### config.mk
export PLATFORM = asap7
export DESIGN_NAME = mux_4to1
export DESIGN_NICKNAME = d
export VERILOG_FILES = /design/src/rtl/mux_4to1_pkg.sv /design/src/rtl/mux_4to1_sel_decode.sv /design/src/rtl/mux_4to1.sv
export SDC_FILE = /design/constraint.sdc
export NUM_CORES = 1
export LEC_CHECK = 0
export BUFFER_PORTS_ARGS = -buffer_cell BUFx2_ASAP7_75t_R
export CAP_MARGIN = 20
export CORE_AREA = 1.5 1.5 5.6 5.8
export CORNER = TC
export CTS_CLUSTER_SIZE = 20
export DETAILED_ROUTE_END_ITERATION = 8
export DIE_AREA = 0 0 7.1 7.3
export PLACE_DENSITY_LB_ADDON = 0.3
export SETUP_SLACK_MARGIN = 5.0
export SKIP_CTS_REPAIR_TIMING = 1
export SYNTH_ARGS = -nofsm -noshare
export SYNTH_HDL_FRONTEND = slang
export SYNTH_SLANG_ARGS = --single-unit
export TNS_END_PERCENT = 10
### constraint.sdc
# times in ps, capacitances in fF
create_clock -name clk -period 160 [get_ports clk]
set_input_delay 32 -clock clk [delete_from_list [all_inputs] [get_ports clk]]
set_output_delay 32 -clock clk [all_outputs]
set_load 1 [all_outputs]
### src/rtl/mux_4to1_pkg.sv
`default_nettype none
// ============================================================================
// | Module      : mux_4to1_pkg                                               |
// | Description : Shared select-code constants and select typedef for the    |
// |               registered 4-to-1 multiplexer.                             |
// | Contents    : sel_t  - 2-bit select code {S1,S0}                         |
// |               SEL_A..SEL_D - select codes for inputs A..D                |
// |               N_INPUTS - number of data inputs (one-hot enable width)    |
// | Revision    : 1.0 - initial release                                      |
// ============================================================================
package mux_4to1_pkg;

  typedef logic [1:0] sel_t;

  localparam sel_t SEL_A = 2'b00;
  localparam sel_t SEL_B = 2'b01;
  localparam sel_t SEL_C = 2'b10;
  localparam sel_t SEL_D = 2'b11;

  localparam int N_INPUTS = 4;

endpackage : mux_4to1_pkg
`default_nettype wire

### src/rtl/mux_4to1_sel_decode.sv
`default_nettype none
// ============================================================================
// | Module      : mux_4to1_sel_decode                                        |
// | Description : Converts the 2-bit select code into a one-hot enable       |
// |               vector, bit n enabling data input n (A=0 .. D=3).          |
// | Ports       : i_sel [1:0] - select code {S1,S0}                          |
// |               o_en  [3:0] - one-hot enable                               |
// | Revision    : 1.0 - initial release                                      |
// ============================================================================
module mux_4to1_sel_decode
  import mux_4to1_pkg::*;
(
  input  logic [1:0]          i_sel,
  output logic [N_INPUTS-1:0] o_en
);

  always_comb begin
    o_en = '0;
    unique case (sel_t'(i_sel))
      SEL_A:   o_en = 4'b0001;
      SEL_B:   o_en = 4'b0010;
      SEL_C:   o_en = 4'b0100;
      SEL_D:   o_en = 4'b1000;
      default: o_en = '0;
    endcase
  end

endmodule : mux_4to1_sel_decode
`default_nettype wire

### src/rtl/mux_4to1.sv
`default_nettype none
// ============================================================================
// | Module      : mux_4to1                                                   |
// | Description : Registered 4-to-1 multiplexer with valid handshake.        |
// |               A sample is taken on every rising clk edge where in_valid  |
// |               is high; the selected data, its select code and a one-     |
// |               cycle out_valid pulse appear one cycle later. Outputs hold |
// |               while in_valid is low.                                     |
// | Parameters  : WIDTH - data width, legal range 1..64 (default 1)          |
// | Ports       : clk        - clock, rising edge active                     |
// |               rst        - synchronous active-high reset                 |
// |               A,B,C,D    - data inputs for select 00,01,10,11            |
// |               S0,S1      - select LSB / MSB                              |
// |               in_valid   - input sample valid                            |
// |               muxOUT     - registered selected data                      |
// |               out_valid  - one cycle pulse per accepted sample           |
// |               sel_out    - registered {S1,S0} that produced muxOUT       |
// |               muxPAR     - XOR of all muxOUT bits (optional)             |
// | Options     : MUX_4TO1_PARITY_EN - when defined, adds port muxPAR        |
// | Revision    : 1.0 - initial release                                      |
// ============================================================================
module mux_4to1
  import mux_4to1_pkg::*;
#(
  parameter int WIDTH = 1
) (
  input  logic             clk,
  input  logic             rst,
  input  logic [WIDTH-1:0] A,
  input  logic [WIDTH-1:0] B,
  input  logic [WIDTH-1:0] C,
  input  logic [WIDTH-1:0] D,
  input  logic             S0,
  input  logic             S1,
  input  logic             in_valid,
  output logic [WIDTH-1:0] muxOUT,
  output logic             out_valid,
  output logic [1:0]       sel_out
`ifdef MUX_4TO1_PARITY_EN
  ,
  output logic             muxPAR
`endif
);

  sel_t                w_sel;
  logic [N_INPUTS-1:0] w_en;
  logic [WIDTH-1:0]    w_data;

  logic [WIDTH-1:0]    r_mux;
  sel_t                r_sel;
  logic                r_vld;

  assign w_sel = {S1, S0};

  mux_4to1_sel_decode u_sel_decode (
    .i_sel (w_sel),
    .o_en  (w_en)
  );

  // AND-OR datapath: exactly one enable is high, so exactly one input
  // contributes to the OR.
  assign w_data = ({WIDTH{w_en[0]}} & A)
                | ({WIDTH{w_en[1]}} & B)
                | ({WIDTH{w_en[2]}} & C)
                | ({WIDTH{w_en[3]}} & D);

  // Data and select registers only load on an accepted sample, so X/Z on
  // the inputs while in_valid is low never reaches the state.
  always_ff @(posedge clk) begin
    if (rst) begin
      r_mux <= '0;
      r_sel <= SEL_A;
      r_vld <= 1'b0;
    end else begin
      r_vld <= in_valid;
      if (in_valid) begin
        r_mux <= w_data;
        r_sel <= w_sel;
      end
    end
  end

  assign muxOUT    = r_mux;
  assign sel_out   = r_sel;
  assign out_valid = r_vld;

`ifdef MUX_4TO1_PARITY_EN
  logic r_par;

  // Parity is computed from the same value loaded into r_mux so that it
  // always describes the muxOUT currently presented.
  always_ff @(posedge clk) begin
    if (rst) begin
      r_par <= 1'b0;
    end else if (in_valid) begin
      r_par <= ^w_data;
    end
  end

  assign muxPAR = r_par;
`endif

endmodule : mux_4to1
`default_nettype wire

== After elaboration in Yosys (flattened, before gate mapping) ==
Cells that the tools add are included.

* Equality and inequality tests: 3
* Multiplexer cells: 1
* Bitwise operators: 7
* Reduce and logical (&&, ||, !) cells: 1

{| class="wikitable"
|+ Operators by type and width
! kind !! number
|-
| $pmux W4 S4 || 1
|-
| $and A1 B1 Y1 || 4
|-
| $eq A2 B2 Y1 const B || 2
|-
| $or A1 B1 Y1 || 3
|-
| $eq A2 B1 Y1 const B || 1
|-
| $logic_not A2 Y1 || 1
|}

* Register bits after elaboration: 4
* Input bits: 9
* Output and inout port bits: 4
* Logic and storage cells: 15

== Depth between registers and ports, before layout ==
Gate-level depths: netlist (run 1).

* Depth in word-level cells: 6
* Depth in mapped cells: 3
* Depth with buffers taken out: 3

== Hierarchy ==
A second synthesis (run 1) with hierarchy kept.

* Cells, all modules: 24
* Area, all modules: 2.872 µm²

{| class="wikitable"
|+ By module, submodules not included
! module !! instances !! cells an instance !! area an instance (µm²) !! seq. area each (µm²)
|-
| mux_4to1 || 1 || 19 || 2.406 || 1.166
|-
| mux_4to1_sel_decode || 1 || 5 || 0.467 || 0.000
|}

== Worst setup path after synthesis (run 1) ==
OpenSTA, ideal clock, no wires.

* Kind: input to register
* Start: input in_valid
* End: register r_mux, in the netlist muxOUT
* Library setup time: 20.1 ps
* Arrival: 101.7 ps
* Required time: 139.9 ps
* Slack: 38.2 ps
* Stages on the path: 3
* Path buffers: 1
* Path through: BUFx3 > AND3x1 > AO222x2

{| class="wikitable"
|+ RTL lines
! element !! line !! RTL
|-
| start, declared || mux_4to1.sv:35 || <nowiki>input logic in_valid,</nowiki>
|-
| end signal, assigned || mux_4to1.sv:77 || <nowiki>r_mux <= w_data;</nowiki>
|-
| end, declared || mux_4to1.sv:49 || <nowiki>logic [WIDTH-1:0] r_mux;</nowiki>
|}

== Final worst setup path (run 1) ==
* Start: register r_mux, in the netlist muxOUT
* End: output muxOUT

{| class="wikitable"
|+ RTL lines
! element !! line !! RTL
|-
| end, declared || mux_4to1.sv:36 || <nowiki>output logic [WIDTH-1:0] muxOUT,</nowiki>
|}

No word-level cell between the ends.

==> impl_metrics.toml, run 1 <==
[run_status]
status = "finished, final reports clean"

[die]
die-height_um = 7.30
die_w_um = 7.10
core_area_um2 = 16.4
die_area_um2 = 51.8
io-pin-count = 13
row_count = 15
initial_core_util = 0.173

[sta]
slew_viol_final = 0
fin_crit_sh = 0.921
finalClockSkew_ps = 0
hold_viol_final = 0
fmax_mhz = 6780
period_needed_ps = 147
worstMarginPinSlew_ps = 33.8
rsz0062_at_grt = "no"
setup_viol = 0
tns_ps = 0
relSlewSlack = 0.894

[detailed_routing]
via_per_inst = 3.40
wire_per_inst_um = 0.843
drc = 0
wirelength_um = 59
vias = 238
drt_pass1_iterations = 1
drtIter0Drc = 0
ant_nets = 0

[yosys]
syn-mean-instance-area_um2 = 0.114
synthTopCellsByArea = "DFFHQNx1 41%, INVx1 11%, AND2x2 9.2%"
syn_area_um2 = 2.84
synth-seq-cells = 4
yosys.area.top_type = "DFFHQNx1"
synth_top_area_frac = 0.410
synth_cell_types = 10
yosys_warnings = 1
postSynthCellCount = 25
synthesis.nets = 34
ys_seq_area_frac = 0.410

[grt]
grt_usage = 0.0153
grt_overflow = 0
grt_pass1_vias = 249
grt_first_pass_wirelength_um = 86
grt_max_degree = 9

[setup_path]
required_ps = 128
crit_fanout = 2
slowest_delay_ps = 52
cp-end-kind = "output port"
crit_chain = "INVx1, BUFx2"
path_class = "flip-flop to output port"
crit_arrival_ps = 115
start_kind = "flip-flop"
crit_slowest_cell = "DFFHQNx1"

[final_layout]
nFillCells = 96
drive_gt1_frac = 0.550
nNetsFinal = 51
final_common_cell = "BUFx2"
most-common-layout-cells = "15 x BUFx2, 7 x INVx1, 4 x DFFHQNx1"
utilization = 0.293
area_growth_pct = 69.2
multiInputGateArea_um2 = 1.28
num_antenna_cells = 0
seq_area_um2 = 1.17

[cts]
clk_latency_ps = 34
cts_num_sinks = 4
clockRootBuffer = "BUFx2"
cts_inserted_buffers = 3
clockBufferDepth = 2
clkTransAtPathRegs_ps = 10
cts_tree = "built"
htree_num_levels = 1

[placement]
numPortBuffers = 12
gp_congestion = 0.475
hpwl_um = 52.5

[job]
maxCapViolCount = 0

[power_and_ir_drop]
peakVddDrop_uv = 2610
leakagePower_nw = 3.48
p_per_area_mw_per_mm2 = 16200

[min_path]
hp-class = "primary input to flip-flop"
[registers in the layout, summed over array words and instances, names as in the netlist]
signal     flops
sel_out        2
muxOUT         1
out_valid      1
[critical path, delay by kind of cell (launching register included)]
family	cells	cell delay, ps
flops	1	52
buf+inv	2	29
[synthesized netlist by cell type]
| master | instances |
|---|---|
| NAND2x1 | 2 |
| INVx1 | 7 |
| AO21x1 | 2 |
| NOR2x1 | 1 |
| AND2x2 | 3 |
| AND3x1 | 2 |
| AO222x2 | 1 |
| DFFHQNx1 | 4 |
| BUFx3 | 1 |
| OA211x2 | 2 |
[cells by family (layout without fill, tap and decap cells)]
group                  count (synthesis)  after routing  share of synthesized area
buffers and inverters                  8             23                      0.138
and+or+nand+nor                        8              8                      0.246
DFF                                    4              4                      0.410
AOI/OAI and AO/OA                      5              5                      0.205
[metal layers]
metal,wire length [µm],up-vias,GRT usage
M7,0,-,0
M6,0,0,0
M5,10,0,0.0297
M4,6,9,0.00649
M3,22,15,0.0221
M2,20,105,0.0210
M1,-,109,-
[final cells by class]
class | count | area share
clock buffers | 3 | 0.0455
inverters | 7 | 0.0636
multi-input cells | 13 | 0.267
flip-flops and latches | 4 | 0.242
well taps | 30 | 0.182
repair buffers | 13 | 0.200
[per-stage QoR]
step	instances	total power (W)	cell area (µm²)	worst slack (ps)	hold WS [ps]
3_3_place_gp	66	0.0000480	4.51	21.8	69.5
2_1_floorplan	25	0.0000422	2.84	38.2	52.8
6_report	70	0.0000780	4.81	12.6	32.6
4_1_cts	69	0.0000780	4.72	6.62	32.1
5_1_grt	70	0.0000806	4.81	7.83	33.1
3_5_place_dp	66	0.0000481	4.51	21.2	69.6
[report_power, final]
part | total, W | switching, W | internal (W)
Combinational | 0.0000154 | 0.00000622 | 0.00000917
Sequential | 0.0000326 | 0.000000625 | 0.0000320
Clock | 0.0000301 | 0.0000112 | 0.0000188
[path summary, 6_finish.rpt]
kind                            startpoint    endpoint  slack, ps  cells after the start
worst max register to register      muxOUT      muxOUT         30                      3
worst max-delay path                muxOUT      muxOUT         13                      2
worst min register to register  sel_out[1]  sel_out[1]         75                      2
worst min-delay path              in_valid   out_valid         33                      2
(Power assumes the default switching activity.)
==> inputs of run 2 (changes only) <==
--- a/config.mk
+++ b/config.mk
@@ -13,6 +13,7 @@
 export DETAILED_ROUTE_END_ITERATION = 8
 export DIE_AREA = 0 0 7.1 7.3
 export PLACE_DENSITY_LB_ADDON = 0.3
+export RECOVER_POWER = 100
 export SETUP_SLACK_MARGIN = 5.0
 export SKIP_CTS_REPAIR_TIMING = 1
 export SYNTH_ARGS = -nofsm -noshare
==> impl_metrics.toml, run 2 (same netlist as run 1, synthesis figures left out) <==
[run_status]
status = "finished, final reports clean"

[setup_path]
crit_fanout = 2
start_kind = "flip-flop"
required_ps = 128
cp-end-kind = "output port"
path_class = "flip-flop to output port"
crit_arrival_ps = 115

[power_and_ir_drop]
p_clk_frac = 0.386
pwr-share-seq = 0.419
netSwitchingFraction = 0.232
combPwrFrac = 0.195
leakagePower_nw = 3.43
p_sw_w = 0.0000181
peakVddDrop_uv = 2600
p_per_area_mw_per_mm2 = 16200
power.internal_w = 0.0000598

[cts]
clk_latency_ps = 34
cts_num_sinks = 4
clockBufferDepth = 2
clkTransAtPathRegs_ps = 10
htree_num_levels = 1
cts_tree = "built"
clockRootBuffer = "BUFx2"
cts_inserted_buffers = 3

[sta]
worstMarginPinSlew_ps = 33.8
period_needed_ps = 147
tns_ps = 0
hold_viol_final = 0
fin_crit_sh = 0.918
setup_viol = 0
final.setup.worst_slack_ps = 13.0
slew_viol_final = 0
fmax_mhz = 6800
rsz0062_at_grt = "no"
relSlewSlack = 0.894
finalClockSkew_ps = 0

[grt]
grt_first_pass_wirelength_um = 86
grt_usage = 0.0153
grt_pass1_vias = 249
grt_overflow = 0
grt_max_degree = 9

[detailed_routing]
drtIter0Drc = 0
drt_pass1_iterations = 1
wl_m2_um = 20
drc = 0
wire_per_inst_um = 0.843
ant_nets = 0
wirelength_um = 59
wl_m4_um = 6
via_per_inst = 3.40
vias = 238
wl_m3_um = 22

[final_layout]
nNetsFinal = 51
final_common_cell = "BUFx2"
area_growth_pct = 68.7
most-common-layout-cells = "16 x BUFx2, 7 x INVx1, 4 x DFFHQNx1"
largest_reg_flops = 2
num_antenna_cells = 0
fin_cells = 70
drive_gt1_frac = 0.550

[placement]
place_worst_setup_slack_ps = 21.2
gp_congestion = 0.475
hpwl_um = 52.5
numPortBuffers = 12
place_inst = 66

[die]
die_w_um = 7.10
die-height_um = 7.30
initial_core_util = 0.173
row_count = 15
die_area_um2 = 51.8
core_area_um2 = 16.4
io-pin-count = 13

[min_path]
hp-class = "primary input to flip-flop"

[job]
maxCapViolCount = 0
-- run 2: through the flow --
stage                     total power [W]  cell area [µm²]  hold WS (ps)  utilization
after global placement          0.0000480             4.51          69.5        0.275
after detailed placement        0.0000481             4.51          69.6        0.275
after CTS                       0.0000780             4.72          32.1        0.288
final                           0.0000778             4.80          32.6        0.292
after floorplan                 0.0000422             2.84          52.8            -
after global routing            0.0000803             4.80          33.1        0.292
-- run 2: routing by layer --
metal / vias up / part of all wire / track usage
M1: 109 / - / -
M2: 105 / 0.34 / 0.0210
M3: 15 / 0.37 / 0.0221
M4: 9 / 0.10 / 0.00649
M5: 0 / 0.17 / 0.0297
M6: 0 / 0 / 0
M7: - / 0 / 0
-- run 2: path summary, 6_finish.rpt --
check                  start    endpoint  slack [ps]  depth (start not counted)
setup reg to reg      muxOUT      muxOUT          29                          3
hold reg to reg   sel_out[1]  sel_out[1]          75                          2
hold / removal      in_valid   out_valid          33                          2
setup / recovery  sel_out[0]  sel_out[0]          13                          2
-- run 2: area by class of cell --
cell class                      instances  area [µm²]
Fill cell                              95        11.6
Tap cell                               30       0.875
Inverter                                7       0.306
Timing Repair Buffer                   13       0.948
Multi-Input combinational cell         13        1.28
Sequential cell                         4        1.17
Clock buffer                            3       0.219
-- run 2: critical path, cell delays in order (launching register included) --
cell	delay [ps]
DFFHQNx1	46
INVx1	14
BUFx2	20
-- run 2: power by group through the flow --
stage               clock network (W)  registers, W   logic (W)
CTS                         0.0000305     0.0000327   0.0000148
detailed placement                  0     0.0000333   0.0000148
global route                0.0000316     0.0000326   0.0000161
floorplan                           0     0.0000332  0.00000900
global placement                    0     0.0000333   0.0000147
finish                      0.0000301     0.0000326   0.0000152
